===== src/rtl/fabric_credit_tx_if.sv =====
// rtl/fabric_credit_tx_if.sv - local stream, link, credit and drain signals of fabric_credit_tx
// Stats signals exist only when FABRIC_CREDIT_TX_STATS_EN is defined.
interface fabric_credit_tx_if #(
  parameter int CREDITS    = 2,
  parameter int DATA_WIDTH = 32,
  parameter int TAG_WIDTH  = 0
);
  localparam int PAYLOAD_WIDTH = DATA_WIDTH + TAG_WIDTH;
  localparam int CNT_WIDTH     = $clog2(CREDITS + 1);

  logic                     in_valid;
  logic                     in_ready;
  logic [PAYLOAD_WIDTH-1:0] in_data;
  logic                     link_valid;
  logic [PAYLOAD_WIDTH-1:0] link_data;
  logic                     credit_ret;
  logic                     drain_req;
  logic                     drain_done;
  logic [CNT_WIDTH-1:0]     credit_cnt;
  logic                     credit_err;
`ifdef FABRIC_CREDIT_TX_STATS_EN
  logic [31:0]              stat_beats;
  logic [31:0]              stat_stalls;

  modport slave (
    input  in_valid, in_data, credit_ret, drain_req,
    output in_ready, link_valid, link_data, drain_done, credit_cnt, credit_err,
    output stat_beats, stat_stalls
  );

  modport master (
    output in_valid, in_data, credit_ret, drain_req,
    input  in_ready, link_valid, link_data, drain_done, credit_cnt, credit_err,
    input  stat_beats, stat_stalls
  );
`else
  modport slave (
    input  in_valid, in_data, credit_ret, drain_req,
    output in_ready, link_valid, link_data, drain_done, credit_cnt, credit_err
  );

  modport master (
    output in_valid, in_data, credit_ret, drain_req,
    input  in_ready, link_valid, link_data, drain_done, credit_cnt, credit_err
  );
`endif
endinterface


===== src/rtl/fabric_credit_tx.sv =====
// rtl/fabric_credit_tx.sv - credit-based fabric link transmitter with drain state machine
// Optional beat/stall counters enabled by defining FABRIC_CREDIT_TX_STATS_EN.
module fabric_credit_tx #(
  parameter int CREDITS    = 2,
  parameter int DATA_WIDTH = 32,
  parameter int TAG_WIDTH  = 0
) (
  input  logic                  clk,
  input  logic                  rst_n,
  fabric_credit_tx_if.slave     bus
);
  localparam int PAYLOAD_WIDTH = DATA_WIDTH + TAG_WIDTH;
  localparam int CNT_WIDTH     = $clog2(CREDITS + 1);
  localparam logic [CNT_WIDTH-1:0] FULL = CNT_WIDTH'(CREDITS);
  localparam logic [CNT_WIDTH-1:0] ONE  = CNT_WIDTH'(1);

  if (CREDITS < 1) begin : g_bad_credits
    $fatal(1, "fabric_credit_tx: CREDITS must be >= 1");
  end
  if (DATA_WIDTH <= 0) begin : g_bad_width
    $fatal(1, "fabric_credit_tx: DATA_WIDTH must be > 0");
  end

  typedef enum logic [1:0] {
    S_RUN   = 2'd0,
    S_DRAIN = 2'd1,
    S_DONE  = 2'd2
  } state_t;

  state_t                   r_state;
  state_t                   w_state_nxt;
  logic [CNT_WIDTH-1:0]     r_credit_cnt;
  logic [CNT_WIDTH-1:0]     w_cnt_nxt;
  logic                     r_credit_err;
  logic                     w_err_set;
  logic                     r_link_valid;
  logic [PAYLOAD_WIDTH-1:0] r_link_data;
  logic                     w_in_ready;
  logic                     w_drain_done;
  logic                     w_accept;
  logic                     w_full;

  assign w_full   = (r_credit_cnt == FULL);
  assign w_accept = bus.in_valid && w_in_ready;

  always_ff @(posedge clk or negedge rst_n) begin
    if (!rst_n) begin
      r_state <= S_RUN;
    end else begin
      r_state <= w_state_nxt;
    end
  end

  // in_ready depends only on registered state, never on in_valid
  always_comb begin
    w_state_nxt  = r_state;
    w_in_ready   = 1'b0;
    w_drain_done = 1'b0;
    unique case (r_state)
      S_RUN: begin
        w_in_ready = (r_credit_cnt != '0);
        if (bus.drain_req) begin
          w_state_nxt = S_DRAIN;
        end
      end
      S_DRAIN: begin
        if (!bus.drain_req) begin
          w_state_nxt = S_RUN;
        end else if (w_full) begin
          w_state_nxt = S_DONE;
        end
      end
      S_DONE: begin
        w_drain_done = 1'b1;
        if (!bus.drain_req) begin
          w_state_nxt = S_RUN;
        end
      end
      default: begin
        w_state_nxt = S_RUN;
      end
    endcase
  end

  // A return with no accept at a full count is a remote protocol error
  always_comb begin
    w_cnt_nxt = r_credit_cnt;
    w_err_set = 1'b0;
    unique case ({w_accept, bus.credit_ret})
      2'b10: w_cnt_nxt = r_credit_cnt - ONE;
      2'b01: begin
        if (w_full) begin
          w_err_set = 1'b1;
        end else begin
          w_cnt_nxt = r_credit_cnt + ONE;
        end
      end
      default: w_cnt_nxt = r_credit_cnt;
    endcase
  end

  always_ff @(posedge clk or negedge rst_n) begin
    if (!rst_n) begin
      r_credit_cnt <= FULL;
      r_credit_err <= 1'b0;
      r_link_valid <= 1'b0;
      r_link_data  <= '0;
    end else begin
      r_credit_cnt <= w_cnt_nxt;
      r_credit_err <= r_credit_err | w_err_set;
      r_link_valid <= w_accept;
      if (w_accept) begin
        r_link_data <= bus.in_data;
      end
    end
  end

  assign bus.in_ready   = w_in_ready;
  assign bus.drain_done = w_drain_done;
  assign bus.link_valid = r_link_valid;
  assign bus.link_data  = r_link_data;
  assign bus.credit_cnt = r_credit_cnt;
  assign bus.credit_err = r_credit_err;

`ifdef FABRIC_CREDIT_TX_STATS_EN
  logic [31:0] r_stat_beats;
  logic [31:0] r_stat_stalls;
  logic        w_stall;

  assign w_stall = bus.in_valid && (r_state == S_RUN) && (r_credit_cnt == '0);

  always_ff @(posedge clk or negedge rst_n) begin
    if (!rst_n) begin
      r_stat_beats  <= '0;
      r_stat_stalls <= '0;
    end else begin
      if (w_accept) begin
        r_stat_beats <= r_stat_beats + 32'd1;
      end
      if (w_stall) begin
        r_stat_stalls <= r_stat_stalls + 32'd1;
      end
    end
  end

  assign bus.stat_beats  = r_stat_beats;
  assign bus.stat_stalls = r_stat_stalls;
`endif
endmodule


===== src/flat_wrapper.sv =====
// flat-port wrapper written by rule: the top's interface ports become plain ports
module fabric_credit_tx_flat 
#(
  parameter int CREDITS    = 2,
  parameter int DATA_WIDTH = 32,
  parameter int TAG_WIDTH  = 0
)
  (clk, rst_n, bus_in_valid, bus_in_data, bus_credit_ret, bus_drain_req, bus_in_ready, bus_link_valid, bus_link_data, bus_drain_done, bus_credit_cnt, bus_credit_err);
  fabric_credit_tx_if #(.CREDITS(CREDITS), .DATA_WIDTH(DATA_WIDTH), .TAG_WIDTH(TAG_WIDTH)) bus_i ();
  input  logic clk;
  input  logic rst_n;
  input wire logic [$bits(bus_i.in_valid)-1:0] bus_in_valid;
  input wire logic [$bits(bus_i.in_data)-1:0] bus_in_data;
  input wire logic [$bits(bus_i.credit_ret)-1:0] bus_credit_ret;
  input wire logic [$bits(bus_i.drain_req)-1:0] bus_drain_req;
  output wire logic [$bits(bus_i.in_ready)-1:0] bus_in_ready;
  output wire logic [$bits(bus_i.link_valid)-1:0] bus_link_valid;
  output wire logic [$bits(bus_i.link_data)-1:0] bus_link_data;
  output wire logic [$bits(bus_i.drain_done)-1:0] bus_drain_done;
  output wire logic [$bits(bus_i.credit_cnt)-1:0] bus_credit_cnt;
  output wire logic [$bits(bus_i.credit_err)-1:0] bus_credit_err;
  assign bus_i.in_valid = bus_in_valid;
  assign bus_i.in_data = bus_in_data;
  assign bus_i.credit_ret = bus_credit_ret;
  assign bus_i.drain_req = bus_drain_req;
  assign bus_in_ready = bus_i.in_ready;
  assign bus_link_valid = bus_i.link_valid;
  assign bus_link_data = bus_i.link_data;
  assign bus_drain_done = bus_i.drain_done;
  assign bus_credit_cnt = bus_i.credit_cnt;
  assign bus_credit_err = bus_i.credit_err;
  fabric_credit_tx #(.CREDITS(CREDITS), .DATA_WIDTH(DATA_WIDTH), .TAG_WIDTH(TAG_WIDTH)) u_core (.clk(clk), .rst_n(rst_n), .bus(bus_i));
endmodule

===== config.mk =====
export PLATFORM = asap7
export DESIGN_NAME = fabric_credit_tx_flat
export DESIGN_NICKNAME = d
export VERILOG_FILES = /design/src/rtl/fabric_credit_tx_if.sv /design/src/rtl/fabric_credit_tx.sv /design/src/flat_wrapper.sv
export SDC_FILE = /design/constraint.sdc
export NUM_CORES = 1
export LEC_CHECK = 0
export BUFFER_PORTS_ARGS = -buffer_cell BUFx2_ASAP7_75t_R
export CAP_MARGIN = 20
export CORE_MARGIN = 1
export CORE_UTILIZATION = 35
export CORNER = BC
export DETAILED_ROUTE_END_ITERATION = 16
export PLACE_DENSITY = 0.63
export SKIP_CTS_REPAIR_TIMING = 1
export SYNTH_ARGS = -nofsm -noshare
export SYNTH_HDL_FRONTEND = slang
export SYNTH_SLANG_ARGS = --single-unit

===== constraint.sdc =====
# times in ps, capacitances in fF
create_clock -name clk -period 450 [get_ports clk]
set_clock_uncertainty 20 [all_clocks]
set_input_delay 45 -clock clk [delete_from_list [all_inputs] [get_ports clk]]
set_output_delay 45 -clock clk [all_outputs]
set_load 0.5 [all_outputs]

* Word level (Yosys, flattened, before mapping) *
Index checks and enable logic that the tools add are counted.

word-level totals
  logic and storage cells = 34
  output and inout port bits = 38
  register bits = 38
  bits of input ports = 37

cells by class
  mux-type cells = 11
  equal/unequal tests = 9
  add/subtract/negate cells = 2
  reductions and logical operators = 6
  bitwise operators = 1

operator list
  operator                                                                 number
  2-bit 2-to-1 mux                                                         5
  2-bit equality test, second input constant                               3
  2-bit inequality test, second input constant                             3
  2-bit case mux with 3 select lines                                       1
  2-bit by 1-bit equality test with 1-bit output, second input constant    2
  1-bit 2-to-1 mux                                                         4
  2-bit case mux with 2 select lines                                       1
  2-bit nonzero test                                                       2
  3-bit by 2-bit inequality test with 1-bit output, second input constant  1
  3-bit AND reduction                                                      1
  2-bit by 1-bit adder with 2-bit output, second input constant            1
  2-bit zero test                                                          1
  2-bit AND reduction                                                      1
  2-bit by 1-bit subtractor with 2-bit output, second input constant       1
  1-bit logical AND                                                        1
  1-bit OR                                                                 1

* Logic depth before layout (Yosys ltp) *
Gate-level depths: netlist of run 1.

  word-level depth = 6
  mapped depth = 5

* Worst setup path before layout of run 1 *
OpenSTA, ideal clock, no wires.

  path kind = register to output
  start point = register u_core.r_credit_cnt[1], in the netlist u_core.bus.credit_cnt[1]
  end point = output bus_in_ready
  required time = 385.0 ps
  arrival time = 107.4 ps
  cell stages (with the launch flop) = 4
  slack = 277.6 ps
  cells stage by stage = DFFASRHQNx1 -> NAND2x2 -> BUFx6f -> AND2x2

between the ends
  cells in the longest elaborated chain, start to end = 2

ends and longest elaborated chain
  element                   RTL line                 source
  start: declaration        fabric_credit_tx.sv:32   logic [CNT_WIDTH-1:0] r_credit_cnt;
  start signal: assignment  fabric_credit_tx.sv:109  r_credit_cnt <= w_cnt_nxt;
  2-bit nonzero test        fabric_credit_tx.sv:61   w_in_ready = (r_credit_cnt != '0);
  1-bit 2-to-1 mux          fabric_credit_tx.sv:59   unique case (r_state)
  end: declaration          flat_wrapper.sv:16       output wire logic [$bits(bus_i.in_ready)-1:0] bus_in_ready;

Every way passes these cells.

* Worst setup path after layout of run 1 *
  start point = register u_core.r_credit_cnt[0], in the netlist u_core.bus.credit_cnt[0]
  end point = output bus_in_ready

Same word-level chain as after synthesis.

==> results.yml, run 1 <==
logic_synthesis:
  ys_warn_count: 1
  ys_types: 22
  synth_top_area_share_pct: 56.5
  syn_inst: 175
  netlist_top_cells_area: "DFFASRHQNx1 57%, AND3x1 11%, AO21x1 11%"
  synth_largest_area_cell: "DFFASRHQNx1"
  yosysSeqAreaShare_pct: 56.5
  syn_area_per_cell_um2: 0.146
  syn-cell-area_um2: 25.5
  ys_ff_latch: 38
placement:
  routabilityCongestion: 0.518
  dpl_worst_slack_ps: 218
  detailed_place_hpwl_um: 374
  port_buffers: 74
  place_area_um2: 32.9
floorplan:
  die_y_um: 10.5
  core_um2: 71.0
  ios: 75
  dieArea_um2: 111
  fp.dieW_um: 10.5
  start_util_pct: 35.9
  rows: 31
timing:
  rsz0062_at_grt: "no"
  min_period_ps: 255
  setup_slack_ps: 195
  hold_viol_final: 0
  max_freq_mhz: 3920
  fin_crit_sh_pct: 56.7
  max-slew-margin-rel_pct: 59.5
  worstMarginPinSlew_ps: 130
  finalSetupViolCount: 0
  tns_ps: 0
  final-max-slew-violation-count: 0
cells_and_area:
  multi_input_area_um2: 7.83
  nets: 323
  antenna_cells: 0
  areaGrowthSynthToFinish_pct: 33.4
  fin_util_pct: 47.9
  fill_cells: 429
  ff_latch_area_um2: 14.4
  final_cell_area_um2: 34.0
  final_layout_size_suffix_gt1_share_pct: 34.8
critical_path:
  cp.required_ps: 385
  path_class: "reg -> out"
  critPathCaptureType: "primary output"
  critPathMaxFanout: 35
  worstPathArrival_ps: 190
  cp-start-kind: "flop"
drt:
  wire_per_inst_um: 1.53
  vias: 1911
  drc: 0
  ant_nets: 0
  drt-initial-drc-count: 47
  via_per_inst: 5.48
  drt_wl_total_um: 533
  dr.pass1.iters: 3
clock_network:
  cts_buffers: 5
  clk_path_buf_depth: 2
  cts_max_level: 2
  cts-root-buf: "BUFx2"
  clk_latency_ps: 38
  path_clk_slew_ps: 26
  clock_sinks: 38
  tritoncts: "done"
power_and_ir_drop:
  cellPowerDensity_nw_per_um2: 16700
  total_power_uw: 567
  power_leakage_uw: 0.0146
  ir_drop_mv: 3.23
global_routing:
  grt.total_usage_pct: 6.14
  grt_pass1_vias: 1811
  grt_max_degree: 39
  grt_pass1_wl_um: 862
  grt_remaining_overflow: 0
run:
  cap_violations: 0
outcome:
  status: "finished, final reports clean"
min_path:
  hold_path_class: "in -> reg"
Yosys cell counts:
master / count
OR3x2: 1
OR2x2: 1
INVx1: 40
OA21x2: 4
BUFx6f: 8
AND4x1: 1
AO21x1: 33
BUFx4f: 1
BUFx3: 2
OR3x1: 1
AND5x1: 1
OA211x2: 1
AO21x2: 1
OAI22x1: 1
AND2x2: 2
DFFASRHQNx1: 38
OR4x2: 1
NAND2x2: 2
AND4x2: 1
AND3x1: 33
NOR2x1: 1
TIEHIx1: 1
routing by layer:
| layer | wire length [um] | vias to the layer above | track usage [%] |
|---|---|---|---|
| M5 | 30 | 0 | 2.64 |
| M7 | 0 | - | 0 |
| M3 | 227 | 134 | 10.4 |
| M1 | - | 742 | - |
| M4 | 58 | 39 | 3.01 |
| M6 | 0 | 0 | 0 |
| M2 | 217 | 996 | 14.5 |
through the flow:
stage               hold WS [ps]  instances
floorplan                 -0.792        212
detailed placement          27.7        338
CTS                        -6.86        346
finish                      3.61        349
global route                1.53        349
global placement            27.6        338
path summary, 6_finish.rpt:
path	from	slack (ps)	cells past startpoint	endpoint
worst max-delay path	u_core.bus.credit_cnt[0]	195	3	bus_in_ready
worst min-delay path	bus_in_data[7]	4	3	u_core.bus.link_data[7]
worst max register to register	u_core.bus.credit_cnt[0]	200	3	u_core.bus.link_data[16]
worst min register to register	u_core.bus.link_data[9]	28	2	u_core.bus.link_data[9]
max in group asynchronous	rst_n	349	1	u_core.bus.credit_cnt[1]
min in group asynchronous	rst_n	4	1	u_core.bus.link_data[21]
kinds of logic after synthesis:
family / Yosys count / share of synthesized area (%)
flops: 38 / 56.5
simple gates: 45 / 16.4
buf+inv: 51 / 12.6
other cells: 1 / 0.172
compound gates: 40 / 14.4
layout by cell type, fill, tap and decap left out, drive strengths merged:
master,synthesis,final
BUF,11,86
INV,40,40
DFFASRHQN,38,38
TIEHI,1,38
AO21,34,34
AND3,33,33
OA21,4,4
NAND2,2,2
AND2,2,2
AND4,2,2
OR3,2,2
NOR2,1,1
AND5,1,1
OR2,1,1
OAI22,1,1
OR4,1,1
OA211,1,1
flip-flops by register name, summed over array words and instances (netlist names):
register	count
u_core.bus.credit_cnt	2
u_core.bus.credit_err	1
u_core.bus.link_data	32
u_core.bus.link_valid	1
u_core.r_state	2
power breakdown:
| group | total (uW) | internal (uW) | switching [uW] |
|---|---|---|---|
| Clock | 84.2 | 42.8 | 41.4 |
| Combinational | 256 | 132 | 124 |
| Sequential | 227 | 204 | 23.3 |
| Total | 567 | 379 | 188 |
final cells by class:
class                           instances  area share (%)
Clock buffer                            8            2.49
Tap cell                               62            5.32
Timing Repair Buffer                   78            16.8
Inverter                               40            5.15
Sequential cell                        38            42.4
Multi-Input combinational cell         85            23.0
Tie cell                               38            4.89
worst max-delay path, stage by stage (launching register included):
cell and delay, ps:
DFFASRHQNx1 63, NAND2x2 51, AND2x2 23, BUFx2 13
Note: power is estimated with default switching activity, not from simulation.
==> run 2, diff against run 1 <==
--- a/config.mk
+++ b/config.mk
@@ -5,13 +5,14 @@
 export SDC_FILE = /design/constraint.sdc
 export NUM_CORES = 1
 export LEC_CHECK = 0
+export ABC_AREA = 1
 export BUFFER_PORTS_ARGS = -buffer_cell BUFx2_ASAP7_75t_R
 export CAP_MARGIN = 20
 export CORE_MARGIN = 1
 export CORE_UTILIZATION = 35
 export CORNER = BC
 export DETAILED_ROUTE_END_ITERATION = 16
-export PLACE_DENSITY = 0.63
+export PLACE_DENSITY = 0.65
 export SKIP_CTS_REPAIR_TIMING = 1
 export SYNTH_ARGS = -nofsm -noshare
 export SYNTH_HDL_FRONTEND = slang
==> constraint.sdc (replaced) <==
# times in ps, capacitances in fF
create_clock -name clk -period 210 [get_ports clk]
set_clock_uncertainty 20 [all_clocks]
set_input_delay 21 -clock clk [delete_from_list [all_inputs] [get_ports clk]]
set_output_delay 21 -clock clk [all_outputs]
set_load 0.5 [all_outputs]
==> run 2 against run 1 <==
  * Core utilization rose by 12 points
  * Largest cell class unchanged
  * Total power is 140% higher
  * First-iteration DRC count is 60% lower
  * Clock-buffer cell count fell by 2
  * Cell count up 30%
  * Critical endpoint is now u_core.bus.link_data[13]
  * Clock power grew 83%
  * Via count grew 18%
  * Critical path depth up 3
  * The run now ends with hold timing unresolved
  * Sequential share of layout area shrank 8.5 points
  * Synthesized area grew 0.51%
  * Routed wire length up 13%
  * Sequential power is 110% higher
==> results.yml, run 2 <==
outcome:
  status: "complete, but fails checks"
  violations: "hold timing"
logic_synthesis:
  ys_warn_count: 1
  syn_area_per_cell_um2: 0.148
  ys_types: 20
  ys_ff_latch: 38
  syn_inst: 173
  netlist_top_cells_area: "DFFASRHQNx1 56%, AND2x2 11%, AO21x2 8.0%"
  synth_largest_area_cell: "DFFASRHQNx1"
  async_reset_ff_share_pct: 100
  synth_top_area_share_pct: 56.2
  synthFlopType: "DFFASRHQNx1"
  synth_common_cells: "39 x INVx1, 38 x DFFASRHQNx1, 33 x AND2x2"
  syn-cell-area_um2: 25.6
  yosysMostFrequentCell: "INVx1"
  yosysSeqAreaShare_pct: 56.2
critical_path:
  slowest_delay_ps: 60
  worst-path-stages: 6
  path_cells: "NAND2x2 > NAND3x2 > INVx2 > BUFx3 > AO21x2 > BUFx2"
  crit_family: "flip-flops"
  critPathSlowestCell: "DFFASRHQNx1"
  critPathCaptureType: "flop"
  cp-start-kind: "flop"
  rr_worst_depth: 6
  critPathMaxFanout: 14
  cp.buffers_inverters: 3
  worstPathArrival_ps: 210
  path_class: "reg -> reg"
  cp.required_ps: 216
drt:
  ant_nets: 0
  dr.pass1.iters: 2
  drt-initial-drc-count: 19
  drt_wl_total_um: 602
  vias: 2252
  wire_per_inst_um: 1.32
  drc: 0
  via_per_inst: 4.95
timing:
  finalSetupViolCount: 0
  min_period_ps: 204
  hold_viol_final: 6
  tns_ps: 0
  max-slew-margin-rel_pct: 75.7
  max_freq_mhz: 4900
  fin_crit_sh_pct: 97.3
  rsz0062_at_grt: "no"
  setup_slack_ps: 5.75
  worstMarginPinSlew_ps: 77.9
  final-max-slew-violation-count: 0
  whs_ps: -2.55
run:
  cap_violations: 0
cells_and_area:
  antenna_cells: 0
  nets: 429
  largest_reg_flops: 32
  layout_commonest_cell: "BUFx2"
  fin_util_pct: 59.9
  layout_common_cells: "180 x BUFx2, 39 x INVx1, 38 x DFFASRHQNx1, 38 x TIEHIx1, 33 x AND2x2"
  final_layout_size_suffix_gt1_share_pct: 64.4
  areaGrowthSynthToFinish_pct: 65.9
  instances_no_fill: 455
clock_network:
  clk_latency_ps: 39
  cts_buffers: 5
  clock_sinks: 38
  tritoncts: "done"
  cts_max_level: 2
  path_clk_slew_ps: 28
  clk_path_buf_depth: 2
  cts-root-buf: "BUFx2"
global_routing:
  grt_pass1_wl_um: 830
  grt_pass1_vias: 1895
  grt.total_usage_pct: 5.89
  grt_remaining_overflow: 0
  grt_max_degree: 23
placement:
  routabilityCongestion: 0.515
  port_buffers: 74
  dp.cells: 346
  detailed_place_hpwl_um: 394
  dpl_worst_slack_ps: 21.5
min_path:
  hold_path_class: "in -> reg"
  hold_depth: 4
power_and_ir_drop:
  ir_drop_mv: 6.90
  total_power_uw: 1370
  cellPowerDensity_nw_per_um2: 32100
  power_leakage_uw: 0.0211
floorplan:
  rows: 31
  start_util_pct: 36.1
  fp.dieW_um: 10.6
  ios: 75
  core_um2: 71.0
  die_y_um: 10.6
  dieArea_um2: 111
## run 2: cell count changes after synthesis, moves of 4 or more
cell / before / now
BUFx6f: 8 / 1
AO21x1: 33 / 12
NAND2x1: 0 / 4
AO21x2: 1 / 20
AND3x1: 33 / 1
AND2x2: 2 / 33
## run 2: power by group
| group | internal [uW] | switching, uW | total, uW |
|---|---|---|---|
| combinational | 437 | 291 | 728 |
| sequential | 435 | 49.6 | 484 |
| clock | 59.0 | 94.6 | 154 |
| total | 930 | 436 | 1370 |
## run 2: cells by family after synthesis
kind of cell | share of synthesized area [%]
other | 0.171
AOI/OAI and AO/OA | 14.3
and+or+nand+nor | 17.8
DFF | 56.2
xor gates and xnor gates | 1.88
buffers and inverters | 9.62
## run 2: final timing paths
path / from / to / slack, ps
min reg2reg: u_core.bus.credit_err / u_core.bus.credit_err / 18
max reg2reg: u_core.bus.credit_cnt[1] / u_core.bus.link_data[13] / 6
max: u_core.bus.credit_cnt[1] / u_core.bus.link_data[13] / 6
min: bus_in_data[23] / u_core.bus.link_data[23] / -3
min in group asynchronous: rst_n / u_core.bus.link_data[31] / 6
max in group asynchronous: rst_n / u_core.bus.credit_cnt[1] / 112
## run 2: stage by stage
step           hold WS, ps  instance area (um^2)
5_1_grt              -3.37                  42.5
4_1_cts              -32.2                  35.1
2_1_floorplan        -24.8                  27.2
6_report             -2.55                  42.5
3_5_place_dp          13.0                  34.4
3_3_place_gp          13.4                  34.4
## run 2: tightest hold or removal path, delay by kind of cell
kind                   cells  cell delay, ps
AOI/OAI and AO/OA          1              16
buffers and inverters      3              35
## run 2: layout make-up
cell class	count	area [um^2]
Tie cell	38	1.66
Tap cell	62	1.81
Fill cell	401	28.5
Timing Repair Buffer	181	13.3
Clock buffer	6	0.539
Inverter	42	1.88
Clock inverter	2	0.146
Multi-Input combinational cell	86	8.70
Sequential cell	38	14.4
## run 2: per-layer routing
metal	part of all wire (%)	GRT usage, %	routed length (um)
M7	0	0	0
M6	0	0	0
M5	5.1	2.51	31
M4	9.8	3.10	59
M3	47	11.1	284
M2	38	12.3	226
